===== src/rtl/gol_pkg.sv =====
// Shared types and constants for the cellular-automaton generation pipeline.
package gol_pkg;

  typedef enum logic [2:0] {
    IDLE,
    WAIT_SYNC,
    ISSUE,
    DRAIN,
    SWAP
  } seq_state_t;

  localparam int DEFAULT_ROWS = 720;
  localparam int DEFAULT_COLS = 1280;

  function automatic int row_w_for(input int rows);
    return (rows > 1) ? $clog2(rows) : 1;
  endfunction

endpackage


===== src/rtl/gen_sequencer_if.sv =====
// Row request channel from the generation sequencer to the line buffer.
interface gen_sequencer_if #(
  parameter int ROW_W = 10
);
  logic             calc_valid;
  logic             calc_ready;
  logic [ROW_W-1:0] calc_row;
  logic [ROW_W-1:0] row_above;
  logic [ROW_W-1:0] row_below;
  logic             edge_top;
  logic             edge_bot;

  modport master (
    output calc_valid, calc_row, row_above, row_below, edge_top, edge_bot,
    input  calc_ready
  );

  modport slave (
    input  calc_valid, calc_row, row_above, row_below, edge_top, edge_bot,
    output calc_ready
  );
endinterface


===== src/rtl/row_neighbours.sv =====
// Combinational neighbour-row indices: toroidal wrap, or clamped with dead-edge flags.
module row_neighbours import gol_pkg::*; #(
  parameter int ROWS  = DEFAULT_ROWS,
  parameter int ROW_W = row_w_for(ROWS),
  parameter bit WRAP  = 1'b1
) (
  input  logic [ROW_W-1:0] row,
  output logic [ROW_W-1:0] above,
  output logic [ROW_W-1:0] below,
  output logic             edge_top,
  output logic             edge_bot
);
  localparam logic [ROW_W-1:0] LAST_ROW = ROW_W'(ROWS - 1);
  localparam logic [ROW_W-1:0] ROW_ONE  = ROW_W'(1);

  logic at_top;
  logic at_bot;

  assign at_top = (row == '0);
  assign at_bot = (row == LAST_ROW);

  generate
    if (WRAP) begin : g_wrap
      assign above    = at_top ? LAST_ROW : row - ROW_ONE;
      assign below    = at_bot ? '0 : row + ROW_ONE;
      assign edge_top = 1'b0;
      assign edge_bot = 1'b0;
    end else begin : g_dead
      // Edge rows point at themselves; the flags tell the line buffer to substitute dead cells.
      assign above    = at_top ? row : row - ROW_ONE;
      assign below    = at_bot ? row : row + ROW_ONE;
      assign edge_top = at_top;
      assign edge_bot = at_bot;
    end
  endgenerate
endmodule


===== src/rtl/gen_sequencer.sv =====
// Generation sequencer: issues every row to the line buffer, drains the pipeline, then swaps banks.
module gen_sequencer import gol_pkg::*; #(
  parameter int ROWS           = DEFAULT_ROWS,
  parameter int ROW_W          = row_w_for(ROWS),
  parameter int GEN_W          = 16,
  parameter int GENS_PER_FRAME = 1,
  parameter int DRAIN_CYCLES   = 4,
  parameter bit WRAP           = 1'b1
) (
  input  logic             clk,
  input  logic             reset,
  input  logic             mode,
  input  logic             run,
  input  logic             step,
  input  logic             frame_sync,
  gen_sequencer_if.master  calc,
  output logic             buf_sel,
  output logic             busy,
  output logic             gen_done,
  output logic [GEN_W-1:0] gen_count
);
  localparam int FC_W = $clog2(GENS_PER_FRAME + 1);
  localparam int DR_W = $clog2(DRAIN_CYCLES + 1);

  localparam logic [ROW_W-1:0] LAST_ROW   = ROW_W'(ROWS - 1);
  localparam logic [ROW_W-1:0] ROW_ONE    = ROW_W'(1);
  localparam logic [FC_W-1:0]  FRAME_MAX  = FC_W'(GENS_PER_FRAME);
  localparam logic [FC_W-1:0]  FRAME_ONE  = FC_W'(1);
  localparam logic [DR_W-1:0]  DRAIN_LOAD = DR_W'(DRAIN_CYCLES - 1);
  localparam logic [DR_W-1:0]  DRAIN_ONE  = DR_W'(1);
  localparam logic [GEN_W-1:0] GEN_ONE    = GEN_W'(1);

  seq_state_t       state_reg, state_next;
  logic             calc_valid_reg, calc_valid_next;
  logic [ROW_W-1:0] calc_row_reg, calc_row_next;
  logic [DR_W-1:0]  drain_reg, drain_next;
  logic [FC_W-1:0]  frame_reg, frame_next;
  logic             buf_sel_reg, buf_sel_next;
  logic             gen_done_reg, gen_done_next;
  logic [GEN_W-1:0] gen_count_reg, gen_count_next;
  logic             mode_q_reg;

  logic             mode_chg;
  logic             accept;
  logic [FC_W-1:0]  frame_inc;

  assign mode_chg  = mode ^ mode_q_reg;
  assign accept    = calc_valid_reg & calc.calc_ready;
  // Saturate so a run enabled mid-step cannot wrap the per-frame count.
  assign frame_inc = (frame_reg == FRAME_MAX) ? frame_reg : frame_reg + FRAME_ONE;

  always_comb begin
    state_next      = state_reg;
    calc_valid_next = calc_valid_reg;
    calc_row_next   = calc_row_reg;
    drain_next      = drain_reg;
    frame_next      = frame_reg;
    buf_sel_next    = buf_sel_reg;
    gen_done_next   = 1'b0;
    gen_count_next  = gen_count_reg;

    if (mode_chg) begin
      state_next      = IDLE;
      calc_valid_next = 1'b0;
      calc_row_next   = '0;
    end else begin
      case (state_reg)
        IDLE: begin
          if (step) begin
            state_next      = ISSUE;
            calc_valid_next = 1'b1;
            calc_row_next   = '0;
          end else if (run) begin
            state_next = WAIT_SYNC;
          end
        end
        WAIT_SYNC: begin
          if (frame_sync) begin
            state_next      = ISSUE;
            calc_valid_next = 1'b1;
            calc_row_next   = '0;
            frame_next      = '0;
          end else if (!run) begin
            state_next = IDLE;
          end
        end
        ISSUE: begin
          if (accept) begin
            if (calc_row_reg == LAST_ROW) begin
              state_next      = DRAIN;
              calc_valid_next = 1'b0;
              calc_row_next   = '0;
              drain_next      = DRAIN_LOAD;
            end else begin
              calc_row_next = calc_row_reg + ROW_ONE;
            end
          end
        end
        DRAIN: begin
          if (drain_reg == '0) state_next = SWAP;
          else                 drain_next = drain_reg - DRAIN_ONE;
        end
        SWAP: begin
          buf_sel_next   = ~buf_sel_reg;
          gen_done_next  = 1'b1;
          gen_count_next = gen_count_reg + GEN_ONE;
          frame_next     = frame_inc;
          if (!run) begin
            state_next = IDLE;
          end else if (frame_inc < FRAME_MAX) begin
            state_next      = ISSUE;
            calc_valid_next = 1'b1;
            calc_row_next   = '0;
          end else begin
            state_next = WAIT_SYNC;
          end
        end
        default: state_next = IDLE;
      endcase
    end
  end

  always_ff @(posedge clk) begin
    if (reset) begin
      state_reg      <= IDLE;
      calc_valid_reg <= 1'b0;
      calc_row_reg   <= '0;
      drain_reg      <= '0;
      frame_reg      <= '0;
      buf_sel_reg    <= 1'b0;
      gen_done_reg   <= 1'b0;
      gen_count_reg  <= '0;
    end else begin
      state_reg      <= state_next;
      calc_valid_reg <= calc_valid_next;
      calc_row_reg   <= calc_row_next;
      drain_reg      <= drain_next;
      frame_reg      <= frame_next;
      buf_sel_reg    <= buf_sel_next;
      gen_done_reg   <= gen_done_next;
      gen_count_reg  <= gen_count_next;
    end
    mode_q_reg <= mode;
  end

  // Neighbour indices are computed from the row about to be presented so they register alongside it.
  logic [ROW_W-1:0] nb_row;
  logic [ROW_W-1:0] above_next, below_next;
  logic             edge_top_next, edge_bot_next;
  logic [ROW_W-1:0] above_reg, below_reg;
  logic             edge_top_reg, edge_bot_reg;

  assign nb_row = reset ? '0 : calc_row_next;

  row_neighbours #(
    .ROWS  (ROWS),
    .ROW_W (ROW_W),
    .WRAP  (WRAP)
  ) u_neighbours (
    .row      (nb_row),
    .above    (above_next),
    .below    (below_next),
    .edge_top (edge_top_next),
    .edge_bot (edge_bot_next)
  );

  always_ff @(posedge clk) begin
    above_reg    <= above_next;
    below_reg    <= below_next;
    edge_top_reg <= edge_top_next;
    edge_bot_reg <= edge_bot_next;
  end

  assign calc.calc_valid = calc_valid_reg;
  assign calc.calc_row   = calc_row_reg;
  assign calc.row_above  = above_reg;
  assign calc.row_below  = below_reg;
  assign calc.edge_top   = edge_top_reg;
  assign calc.edge_bot   = edge_bot_reg;

  assign buf_sel   = buf_sel_reg;
  assign busy      = (state_reg != IDLE);
  assign gen_done  = gen_done_reg;
  assign gen_count = gen_count_reg;
endmodule

===== src/flat_wrapper.sv =====
// flat-port wrapper written by rule: the top's interface ports become plain ports
module gen_sequencer_flat import gol_pkg::*;
#(
  parameter int ROWS           = DEFAULT_ROWS,
  parameter int ROW_W          = row_w_for(ROWS),
  parameter int GEN_W          = 16,
  parameter int GENS_PER_FRAME = 1,
  parameter int DRAIN_CYCLES   = 4,
  parameter bit WRAP           = 1'b1
)
  (clk, reset, mode, run, step, frame_sync, buf_sel, busy, gen_done, gen_count, calc_calc_valid, calc_calc_row, calc_row_above, calc_row_below, calc_edge_top, calc_edge_bot, calc_calc_ready);
  gen_sequencer_if #(.ROW_W(ROW_W)) calc_i ();
  input  logic clk;
  input  logic reset;
  input  logic mode;
  input  logic run;
  input  logic step;
  input  logic frame_sync;
  output logic buf_sel;
  output logic busy;
  output logic gen_done;
  output logic [GEN_W-1:0] gen_count;
  output wire logic [$bits(calc_i.calc_valid)-1:0] calc_calc_valid;
  output wire logic [$bits(calc_i.calc_row)-1:0] calc_calc_row;
  output wire logic [$bits(calc_i.row_above)-1:0] calc_row_above;
  output wire logic [$bits(calc_i.row_below)-1:0] calc_row_below;
  output wire logic [$bits(calc_i.edge_top)-1:0] calc_edge_top;
  output wire logic [$bits(calc_i.edge_bot)-1:0] calc_edge_bot;
  input wire logic [$bits(calc_i.calc_ready)-1:0] calc_calc_ready;
  assign calc_calc_valid = calc_i.calc_valid;
  assign calc_calc_row = calc_i.calc_row;
  assign calc_row_above = calc_i.row_above;
  assign calc_row_below = calc_i.row_below;
  assign calc_edge_top = calc_i.edge_top;
  assign calc_edge_bot = calc_i.edge_bot;
  assign calc_i.calc_ready = calc_calc_ready;
  gen_sequencer #(.ROWS(ROWS), .ROW_W(ROW_W), .GEN_W(GEN_W), .GENS_PER_FRAME(GENS_PER_FRAME), .DRAIN_CYCLES(DRAIN_CYCLES), .WRAP(WRAP)) u_core (.clk(clk), .reset(reset), .mode(mode), .run(run), .step(step), .frame_sync(frame_sync), .calc(calc_i), .buf_sel(buf_sel), .busy(busy), .gen_done(gen_done), .gen_count(gen_count));
endmodule

===== config.mk =====
export PLATFORM = asap7
export DESIGN_NAME = gen_sequencer_flat
export DESIGN_NICKNAME = d
export VERILOG_FILES = /design/src/rtl/gol_pkg.sv /design/src/rtl/gen_sequencer_if.sv /design/src/rtl/row_neighbours.sv /design/src/rtl/gen_sequencer.sv /design/src/flat_wrapper.sv
export SDC_FILE = /design/constraint.sdc
export NUM_CORES = 1
export LEC_CHECK = 0
export BUFFER_PORTS_ARGS = -buffer_cell BUFx2_ASAP7_75t_R
export CORE_ASPECT_RATIO = 0.8
export CORE_MARGIN = 3
export CORE_UTILIZATION = 25
export CORNER = TC
export DETAILED_ROUTE_END_ITERATION = 7
export PLACE_DENSITY_LB_ADDON = 0.25
export SKIP_LAST_GASP = 1
export SYNTH_ARGS = -nofsm -noshare
export SYNTH_HDL_FRONTEND = slang
export SYNTH_HIERARCHICAL = 1
export SYNTH_MINIMUM_KEEP_SIZE = 0
export SYNTH_SLANG_ARGS = --single-unit

===== constraint.sdc =====
# times in ps, capacitances in fF
create_clock -name clk -period 590 [get_ports clk]
set_clock_uncertainty 20 [all_clocks]
set_input_delay 118 -clock clk [delete_from_list [all_inputs] [get_ports clk]]
set_output_delay 118 -clock clk [all_outputs]
set_load 2 [all_outputs]

# == After elaboration in Yosys (flattened, before gate mapping) ==
# Index checks and enable logic that the tools add are counted.
# W data, S select, Z words.
# op_classes
add_sub_neg,6
magnitude_cmp,1
n_eq_ne,16
muxes,32
bitwise_logic,4
reduce_logical,13
# op_table
cell,n
$mux W10,8
$pmux W10 S4,1
$mux W3,9
$add A10 B1 Y10 const B,2
$eq A10 B10 Y1 const B,2
$add A16 B1 Y16 const B,1
$pmux W3 S5,1
$logic_not A10 Y1,1
$reduce_and A5 Y1,2
$sub A10 B1 Y10 const B,1
$mux W1,9
$ne A2 B1 Y1 const B,4
$ne A2 B2 Y1 const B,4
$reduce_and A7 Y1,1
$eq A3 B2 Y1 const B,2
$logic_not A3 Y1,2
$ne A3 B3 Y1 const B,2
$pmux W3 S2,1
$pmux W1 S4,1
$reduce_bool A2 Y1,2
$reduce_bool A4 Y1,1
$eq A3 B1 Y1 const B,1
$eq A3 B3 Y1 const B,1
$reduce_and A3 Y1,1
11 further kinds,12
# word_totals
ff_bits,57
output_inout_bits,52

# == Logic depth before layout (Yosys ltp) ==
# Gate-level depths: netlist of the first run.
# logic_depth
depth_word,9
depth_mapped,12
depth_no_buf,8

# == Modules after synthesis ==
# Netlist of the first run, hierarchy kept.
# modules_own_cells
module,instances,cells_per_inst,area_each_um2
gen_sequencer,1,284,36.319
row_neighbours,1,67,7.625

# == Worst setup path before layout of the first run ==
# No wires, ideal clock.
# synth_path
path_type,input port to flip-flop
startpoint,input port calc_calc_ready
endpoint,register u_core.above_reg[8] (netlist: u_core/calc.row_above[8])
t_arrival_ps,393.8
path_slack_ps,155.6
cell_stages,9
n_path_buf,1
cell_sequence,INVx1 > OR4x1 > OA21x2 > OA21x2 > OA211x2 > BUFx3 > OR4x1 > OR4x1 > NAND2x1
# synth_between
elab_chain_len,6
elab_cells_between_ends,7
# synth_rtl
item,line_no,rtl
"start, declared",flat_wrapper.sv:29,input wire logic [$bits(calc_i.calc_ready)-1:0] calc_calc_ready;
$and A1 B1 Y1 *,gen_sequencer.sv:48,assign accept = calc_valid_reg & calc.calc_ready;
$mux W10 *,gen_sequencer.sv:88,if (accept) begin
$pmux W10 S4 *,gen_sequencer.sv:67,case (state_reg)
$mux W10 *,gen_sequencer.sv:62,if (mode_chg) begin
$mux W10 *,-,
named net u_core.nb_row[5],gen_sequencer.sv:147,logic [ROW_W-1:0] nb_row;
$sub A10 B1 Y10 / $logic_not A10 Y1 (equally long branches),"row_neighbours.sv:24, row_neighbours.sv:19",
"end signal, assigned",gen_sequencer.sv:168,above_reg <= above_next;
"end, declared",gen_sequencer.sv:150,"logic [ROW_W-1:0] above_reg, below_reg;"
# The timed path passes the listed nets; every way through them passes the cells marked *.
# A chain may end at the register's enable or synchronous reset.

# == Worst setup path after layout of the first run ==
# layout_path
startpoint,register u_core.state_reg[1]
endpoint,register u_core.below_reg[4] (netlist: u_core/calc.row_below[4])
# layout_between
elab_chain_len,5
elab_cells_between_ends,9
# layout_rtl
item,line_no,rtl
"start, declared",gen_sequencer.sv:33,"seq_state_t state_reg, state_next;"
"start signal, assigned",gen_sequencer.sv:134,state_reg <= state_next;
"$eq A3 B3 Y1, or another cell as far along",gen_sequencer.sv:67,
$pmux W10 S4 *,gen_sequencer.sv:67,
$mux W10 *,gen_sequencer.sv:62,
$mux W10 *,-,
named net u_core.nb_row[1],gen_sequencer.sv:147,
$add A10 B1 Y10 / $eq A10 B10 Y1 (equally long branches),"row_neighbours.sv:25, row_neighbours.sv:20",
"end signal, assigned",gen_sequencer.sv:169,below_reg <= below_next;
"end, declared",gen_sequencer.sv:150,
# Marks and branches as above.

==> results by group, run 1 <==
Status
  • Status: complete, no violations

Hold path
  • Hold Path Origin: mode
  • Worst Hold Class: in2reg

Global routing
  • Total track usage: 3.19%
  • Largest net degree at the start of global routing: 19
  • Via count of the first global-routing pass: 2847
  • Total gr overflow: 0
  • First-pass GRT wire length: 1.49 mm

Floorplan
  • IO Count: 59
  • Core box area: 172 sq um
  • Die H: 17.9 microns
  • Die area: 372 sq um
  • Initial Utilization: 25.6%
  • Row count: 43
  • Die Wd: 20.8 microns

Placed design
  • Routability Congestion: 0.515
  • IO buf count: 58
  • Post-DP HPWL: 754 microns
  • Area post-placement: 48.8 sq um

STA
  • RSZ-0062 raised after global routing: no
  • Final Cycle Share: 80.4%
  • Final Hold Viols: 0
  • Final setup viols: 0
  • Max transition margin: 64.0%
  • Slew Limit Fails: 0
  • Setup TNS Final: 0 ps
  • Worst-Margin Slew: 115 ps
  • Min cycle time layout: 474 ps
  • F_max: 2110 MHz

Cells and area
  • Commonest non-fill, non-tap cells in the layout: INVx1, BUFx2, DFFHQNx1
  • Max reg flops: 16
  • Net count, final: 408
  • # diodes: 0
  • Synth-to-layout area growth: 15.2%
  • Most common cell after layout, fill and taps aside: INVx1
  • Share of cells above drive strength 1: 33.0%
  • Final Cell Area: 50.6 sq um

Clock network
  • Root buffer cell: BUFx4
  • Post-CTS Hold Buffers: 0
  • # H-tree levels: 3
  • Clk pin slew, worst setup/hold paths: 20 ps
  • CTS Buf Count: 9
  • PostCTS Resize Cnt: 0
  • CTS tree: done
  • CTS max path bufs: 2
  • Clock sinks: 58
  • Worst skew pair latency: 62 ps
  • Post-CTS Setup Repair Bufs: 0

Route
  • # DRC: 0
  • Routed vias: 3009
  • Vias/cell: 6.12
  • Routed WL per cell: 1.95 microns
  • Final ANT Viol Nets: 0
  • Initial DRC count: 105
  • Final Routed Wirelength: 959 microns
  • Drt first pass iters: 4

Power and ir drop
  • PwrDens: 4670 mW/mm^2
  • Worst vdd ir: 1210 uV
  • Total leakage power: 0.0486 uW

Synthesis
  • Yosys cell types: 35
  • Post-synthesis sequential area ratio: 38.5%
  • Prevailing post-synth register cell: DFFHQNx1
  • Synth warnings: 34
  • Area contributors post-synth: DFFHQNx1, INVx1, OR3x1
  • Post-Syn Instances: 351
  • Post-synth ARST share: 0%
  • Syn avg cell area: 0.125 sq um
  • Synthesized flop and latch total: 58
  • Area leader, netlist: DFFHQNx1
  • Mapped cell area: 43.9 sq um
  • Synth top area share: 38.5%

Critical path
  • Critical path launch point type: flop
  • Crit end category: flop
  • Worst Setup SP: u_core/state_reg[1]
  • Worst path required time: 627 ps
  • CP max FO: 11
  • CP arrival: 511 ps
  • Crit Reg-Reg Startpoint: u_core/state_reg[1]
  • Critical path type: reg2reg

Job
  • Max_cap viols: 0
[layout make-up]
| cell class | instances | area [sq um] |
|---|---|---|
| Clock buffer | 16 | 1.87 |
| Fill cell | 853 | 121 |
| Timing Repair Buffer | 59 | 4.32 |
| Multi-Input combinational cell | 203 | 22.0 |
| Sequential cell | 58 | 16.9 |
| Tap cell | 86 | 2.51 |
| Tie cell | 2 | 0.0875 |
| Inverter | 68 | 2.97 |
[routing by layer]
metal	share of wire (%)	vias up	routed length, microns	GRT usage [%]
M2	41	1579	391	6.80
M1	-	1246	-	-
M3	44	129	419	5.61
M5	6.0	0	58	1.74
M6	0	0	0	0
M4	9.4	55	90	1.55
M7	0	-	0	0
[cell usage after synthesis (all sizes together), types with 2 or more instances]
cell type,number
INV,68
OA21,10
AO21,11
DFFHQN,58
OA211,7
OR3,26
XNOR2,16
AND2,15
BUF,21
OAI21,8
AND5,2
AOI21,8
NAND3,2
OR2,6
NOR2,5
AND3,20
NOR3,3
OR4,17
AOI211,5
NAND2,25
XOR2,3
OR5,7
AND4,3
[stage by stage]
step	util, %	hold slack (ps)	power (uW)	instances	worst slack [ps]
finish	29.5	41.5	237	492	116
floorplan	-	37.4	139	352	156
detailed placement	28.4	41.7	142	476	114
global route	29.5	37.5	243	492	97.3
global placement	28.4	41.2	142	476	120
CTS	29.5	39.0	238	492	117
[cell families (layout without fill, tap and decap cells)]
| group | after synthesis | count (layout) | share of synthesized area, % |
|---|---|---|---|
| AND/OR/NAND/NOR | 131 | 131 | 28.8 |
| buffers and inverters | 89 | 143 | 11.4 |
| flip-flops | 58 | 58 | 38.5 |
| AO/OA/AOI/OAI | 52 | 52 | 13.7 |
| XOR/XNOR | 19 | 19 | 7.10 |
| adder cells (fa/ha/maj) | 1 | 1 | 0.299 |
| other | 1 | 2 | 0.0995 |
[power breakdown]
group          switching (uW)  leakage, uW  internal (uW)
Sequential               1.81       0.0127            117
Clock                    42.7      0.00234           56.4
Combinational            10.7       0.0336           7.79
Total                    55.2       0.0486            181
[path summary, 6_finish.rpt]
path / end / slack [ps] / cells after the start
worst max register to register: u_core/calc.row_below[4] / 116 / 8
worst max-delay path: u_core/calc.row_below[4] / 116 / 8
worst min register to register: u_core/drain_reg[2] / 42 / 1
worst min-delay path: u_core/mode_q_reg / 42 / 1
[worst max-delay path: stages (launching register included)]
cell and delay (ps):
DFFHQNx1 87, INVx1 30, AND3x1 57, OAI21x1 34, OR4x1 46, AOI21x1 39, AND4x1 76, AND5x2 59
NOR2x2 14
No activity file was read; power rests on OpenSTA's default activity.
==> run 2, diff against run 1 <==
==> constraint.sdc (replaced) <==
# times in ps, capacitances in fF
create_clock -name clk -period 418 [get_ports clk]
set_clock_uncertainty 20 [all_clocks]
set_input_delay 83.6 -clock clk [delete_from_list [all_inputs] [get_ports clk]]
set_output_delay 83.6 -clock clk [all_outputs]
set_load 2 [all_outputs]
==> results by group, run 2 (same netlist as run 1, synthesis figures left out) <==
Route
  • Initial DRC count: 67 (-36%)
  • # DRC: 0 (unchanged)
  • Final ANT Viol Nets: 0 (unchanged)
  • Vias/cell: 6.02 (-1.5%)
  • Routed vias: 3114 (+3.5%)
  • Final Routed Wirelength: 954 microns (-0.52%)
  • Drt first pass iters: 4 (unchanged)
  • Routed WL per cell: 1.85 microns (-5.3%)

Critical path
  • Reg2reg end: u_core/calc.row_above[4]
  • Crit-path max cell delay: 65 ps (-22 ps)
  • Crit path top cell by count: OR4x1
  • Crit Reg-Reg Startpoint: u_core/calc.calc_row[1]
  • Slowest CP cell: DFFHQNx1
  • Critical path type: reg2reg
  • R2r setup slk: 17 ps (-99 ps)
  • Reg2Reg Depth: 8 (unchanged)
  • Critical path launch point type: flop
  • Worst-path cell chain: OR4x1 > OR4x1 > OA21x2 > OA21x2 > OA211x2 > OR4x1 > OR4x1 > AND2x2
  • Worst path required time: 456 ps (-171 ps)
  • CP max FO: 5 (-6)
  • Crit end category: flop
  • CP arrival: 439 ps (-72 ps)

STA
  • Final Cycle Share: 95.9% (+16 points)
  • Min cycle time layout: 401 ps (-73.4 ps)
  • Final setup viols: 0 (unchanged)
  • Max transition margin: 77.7% (+14 points)
  • RSZ-0062 raised after global routing: no
  • Setup TNS Final: 0 ps (unchanged)
  • Final Hold Viols: 0 (unchanged)
  • Worst setup margin: 17.0 ps (-98.6 ps)
  • Slew Limit Fails: 0 (unchanged)
  • F_max: 2490 MHz (+18%)
  • Worst-Margin Slew: 71.5 ps (-43.7 ps)
  • Hold Slack: 8.19 ps (-33.3 ps)

Clock network
  • # H-tree levels: 3 (unchanged)
  • Clock sinks: 58 (unchanged)
  • PostCTS Resize Cnt: 0 (unchanged)
  • Post-CTS Setup Repair Bufs: 0 (unchanged)
  • CTS Buf Count: 9 (unchanged)
  • CTS max path bufs: 2 (unchanged)
  • Root buffer cell: BUFx4
  • CTS tree: done
  • Post-CTS Hold Buffers: 0 (unchanged)
  • Worst skew pair latency: 63 ps (about the same)
  • Clk pin slew, worst setup/hold paths: 21 ps (about the same)

Hold path
  • Hold Path Origin: mode
  • Hold path endpoint: u_core/mode_q_reg
  • Worst Hold Class: in2reg
  • Hold path depth: 1 (unchanged)

Cells and area
  • Net count, final: 433 (+6.1%)
  • Commonest non-fill, non-tap cells in the layout: INVx1, BUFx2, DFFHQNx1
  • Synth-to-layout area growth: 21.9%
  • # diodes: 0 (unchanged)
  • Max reg flops: 16 (unchanged)
  • Final Cell Area: 53.6 sq um (+5.8%)
  • Fillers: 826 (-3.2%)
  • Non-filler cells, final: 517 (+5.1%)
  • Share of cells above drive strength 1: 36.9% (+3.9 points)
  • Most common cell after layout, fill and taps aside: INVx1

Placed design
  • Area post-placement: 51.0 sq um (+4.6%)
  • Routability Congestion: 0.526 (+2.3%)
  • Post-DP HPWL: 770 microns (+2.2%)
  • Cell count after placement: 501 (+5.3%)
  • IO buf count: 58 (unchanged)
  • Dpl ws: 6.83 ps (-107 ps)

Global routing
  • Largest net degree at the start of global routing: 18 (-1)
  • First-pass GRT wire length: 1.49 mm (about the same)
  • Total gr overflow: 0 (unchanged)
  • Via count of the first global-routing pass: 2883 (+1.3%)
  • Total track usage: 3.18% (-0.011 points)

Power and ir drop
  • Worst vdd ir: 1850 uV (+52%)
  • PwrDens: 7090 mW/mm^2 (+52%)
  • Total leakage power: 0.0547 uW (+13%)

Floorplan
  • Core box area: 172 sq um (unchanged)
  • Die H: 17.9 microns (unchanged)
  • IO Count: 59 (unchanged)
  • Die Wd: 20.8 microns (unchanged)
  • Initial Utilization: 25.6% (unchanged)
  • Die area: 372 sq um (unchanged)
  • Row count: 43 (unchanged)

Status
  • Status: complete, no violations

Job
  • Max_cap viols: 0 (unchanged)
==> run 2: where the power goes <==
| group | leakage, uW | internal (uW) | switching [uW] | total, uW |
|---|---|---|---|---|
| logic | 0.0385 | 13.6 | 16.5 | 30.2 |
| clock network | 0.00353 | 119 | 63.6 | 182 |
| registers | 0.0127 | 165 | 1.57 | 167 |
| total | 0.0547 | 298 | 81.7 | 379 |
==> run 2: worst max-delay path: cells and delay by family (launching register included) <==
| family | cells | cell delay (ps) |
|---|---|---|
| simple gates | 5 | 216 |
| compound gates | 3 | 94 |
| flops | 1 | 65 |
==> run 2: stage by stage <==
| stage | total power [uW] | utilization (%) |
|---|---|---|
| final | 379 | 31.2 |
| after CTS | 383 | 31.2 |
| after global routing | 391 | 31.2 |
| after detailed placement | 204 | 29.7 |
| after global placement | 204 | 29.7 |
| after floorplan | 196 | - |
==> run 2: final cells by class <==
class | instances | area [sq um] | share of cell area, %
well taps | 86 | 2.51 | 4.68
inverters | 68 | 2.97 | 5.55
flip-flops and latches | 58 | 16.9 | 31.6
tie cells | 2 | 0.0875 | 0.163
clock buffers | 16 | 2.55 | 4.76
multi-input cells | 203 | 22.0 | 41.0
repair buffers | 84 | 6.56 | 12.3
==> run 2: routing by layer <==
metal  global-route usage, %  part of all wire (%)  wire length (microns)  up-vias
M1                         -                     -                      -     1295
M2                      6.85                    42                    402     1637
M3                      5.60                    44                    416      128
M4                      1.63                   8.3                     79       52
M5                      1.55                   5.9                     56        2
M6                         0                     0                      0        0
M7                         0                     0                      0        -
==> run 2: how the worst max path moves through the flow <==
stage,start,end,slack [ps],cells after the start
finish,u_core/calc.calc_row[1],u_core/calc.row_above[4],17,8
global route,u_core/calc.calc_row[1],u_core/calc.row_above[5],7,8
CTS,u_core/calc.calc_row[1],u_core/calc.row_above[4],17,8
detailed placement,calc_calc_ready,u_core/calc.row_above[8],7,9
global placement,calc_calc_ready,u_core/calc.row_above[8],9,9
floorplan,u_core/calc.calc_row[2],u_core/calc.row_above[8],2,9
==> run 3, diff against run 2 <==
--- a/config.mk
+++ b/config.mk
@@ -8,9 +8,10 @@
 export BUFFER_PORTS_ARGS = -buffer_cell BUFx2_ASAP7_75t_R
 export CORE_ASPECT_RATIO = 0.8
 export CORE_MARGIN = 3
-export CORE_UTILIZATION = 25
+export CORE_UTILIZATION = 51
 export CORNER = TC
 export DETAILED_ROUTE_END_ITERATION = 7
+export MAX_ROUTING_LAYER = M5
 export PLACE_DENSITY_LB_ADDON = 0.25
 export SKIP_LAST_GASP = 1
 export SYNTH_ARGS = -nofsm -noshare
==> results by group, run 3 (same netlist as run 1, synthesis figures left out) <==
Power and ir drop
  • Total leakage power: 0.0526 uW (-3.7%)
  • PwrDens: 6590 mW/mm^2 (-6.9%)
  • Worst vdd ir: 2420 uV (+31%)

Critical path
  • Critical path buffer and inverter count: 3 (+3)
  • CP max FO: 8 (+3)
  • Worst-path cell chain: INVx1 > OR3x1 > BUFx3 > OR3x1 > NAND2x1 > OA211x2 > BUFx3 > AND4x1 > NAND2x1 > XNOR2x2
  • Slowest CP cell: DFFHQNx1
  • Crit Reg-Reg Startpoint: u_core/state_reg[0]
  • CP arrival: 431 ps (-9 ps)
  • Critical path launch point type: flop
  • Family with the most delay on the worst path: simple AND/OR/NAND/NOR gates
  • Critical path type: reg2reg
  • Worst Setup SP: u_core/state_reg[0]
  • Crit end category: flop
  • Crit-path max cell delay: 82 ps (+17 ps)
  • Worst path required time: 448 ps (-8 ps)

Cells and area
  • Synth-to-layout area growth: 17.7%
  • Net count, final: 429 (-0.92%)
  • Most common cell after layout, fill and taps aside: BUFx2
  • Max reg flops: 16 (unchanged)
  • Commonest non-fill, non-tap cells in the layout: BUFx2, INVx1, DFFHQNx1
  • # diodes: 0 (unchanged)
  • Core Util, Final: 64.0% (+33 points)
  • Share of cells above drive strength 1: 36.2% (-0.74 points)

Global routing
  • Via count of the first global-routing pass: 2886 (+0.10%)
  • Largest net degree at the start of global routing: 19 (+1)
  • Total track usage: 6.08% (+2.9 points)
  • Global-route M4 utilization: 2.91% (+1.3 points)
  • First-pass GRT wire length: 1.42 mm (-4.6%)
  • M3 GRT Util: 8.84% (+3.2 points)
  • M2 usage: 9.98% (+3.1 points)
  • Global routing's busiest layer: M2
  • Total gr overflow: 0 (unchanged)

Clock network
  • Post-CTS Setup Repair Bufs: 0 (unchanged)
  • CTS Buf Count: 9 (unchanged)
  • Worst skew pair latency: 62 ps (about the same)
  • CTS max path bufs: 2 (unchanged)
  • PostCTS Resize Cnt: 0 (unchanged)
  • Clock sinks: 58 (unchanged)
  • Clk pin slew, worst setup/hold paths: 32 ps (+12 ps)
  • CTS tree: done
  • # H-tree levels: 3 (unchanged)
  • Root buffer cell: BUFx2

Route
  • Initial DRC count: 69 (+3.0%)
  • Routed WL per cell: 1.86 microns (+0.66%)
  • # DRC: 0 (unchanged)
  • Routed vias: 3083 (-1.0%)
  • Drt first pass iters: 4 (unchanged)
  • Final Routed Wirelength: 899 microns (-5.8%)
  • Vias/cell: 6.37 (+5.8%)
  • Final ANT Viol Nets: 0 (unchanged)

STA
  • Final Hold Viols: 0 (unchanged)
  • F_max: 2500 MHz (+0.21%)
  • Min cycle time layout: 400 ps (-0.861 ps)
  • Max transition margin: 75.0% (-2.7 points)
  • Final setup viols: 0 (unchanged)
  • Slew Limit Fails: 0 (unchanged)
  • RSZ-0062 raised after global routing: no
  • Final Cycle Share: 95.7% (-0.21 points)
  • Worst-Margin Slew: 80.0 ps (+8.55 ps)
  • Setup TNS Final: 0 ps (unchanged)

Floorplan
  • IO Count: 59 (unchanged)
  • Die area: 234 sq um (-37%)
  • Row count: 29 (-33%)
  • Core box area: 80.8 sq um (-53%)
  • Die H: 14.3 microns (-20%)
  • Initial Utilization: 54.4% (+29 points)
  • Die Wd: 16.4 microns (-21%)

Status
  • Status: complete, no violations

Hold path
  • Worst Hold Class: in2reg
  • Hold Path Origin: reset

Placed design
  • Routability Congestion: 0.577 (+9.7%)
  • IO buf count: 58 (unchanged)
  • Post-DP HPWL: 709 microns (-7.9%)

Job
  • Max_cap viols: 0 (unchanged)
[run 3: changes by cell type in the layout (fill, tap and decap cells not counted)]
cell | before | now
BUFx10 | 2 | 1
BUFx2 | 58 | 69
BUFx4f | 3 | 0
INVx3 | 0 | 2
BUFx3 | 25 | 21
BUFx6f | 1 | 0
BUFx4 | 9 | 0
[run 3: final timing paths]
kind | to | slack, ps | depth (start not counted)
setup / recovery | u_core/calc.row_below[8] | 18 | 10
hold / removal | u_core/drain_reg[0] | 16 | 2
setup reg to reg | u_core/calc.row_below[8] | 18 | 10
hold reg to reg | u_core/drain_reg[2] | 42 | 1
[run 3: what timing repair did]
action | in CTS | in global routing
setup endpoints to repair | 0 | 0
hold buffers | 0 | 1
hold endpoints to repair | 0 | 1
[run 3: metal layers]
| metal | up-vias | wire length (microns) |
|---|---|---|
| M1 | 1287 | - |
| M2 | 1589 | 359 |
| M3 | 166 | 415 |
| M4 | 41 | 101 |
| M5 | 0 | 23 |
| M6 | 0 | 0 |
| M7 | - | 0 |
[run 3: layout make-up]
cell class              instances  area, sq um
clock buffers                  13         1.81
clock inverters                 2        0.146
fillers                       464         29.0
inverters                      68         2.97
multi-input cells             203         22.0
flip-flops and latches         58         16.9
well taps                      58         1.69
tie cells                       2       0.0875
repair buffers                 80         6.14
[run 3: report_power, final]
| group | switching, uW | leakage [uW] | internal [uW] | total (uW) |
|---|---|---|---|---|
| logic | 16.0 | 0.0374 | 13.1 | 29.2 |
| registers | 1.57 | 0.0127 | 165 | 166 |
| clock network | 62.6 | 0.00258 | 83.0 | 146 |
[run 3: stage by stage]
stage,std cells,cell area [sq um],power [uW],hold WS [ps],setup slack [ps]
final,484,51.7,341,15.9,17.9
after global routing,484,51.7,349,12.5,8.31
after CTS,483,51.6,342,3.57,20.9
after detailed placement,468,49.7,203,41.8,11.4
after global placement,468,49.7,202,40.7,13.8
after floorplan,352,44.0,196,37.4,1.54
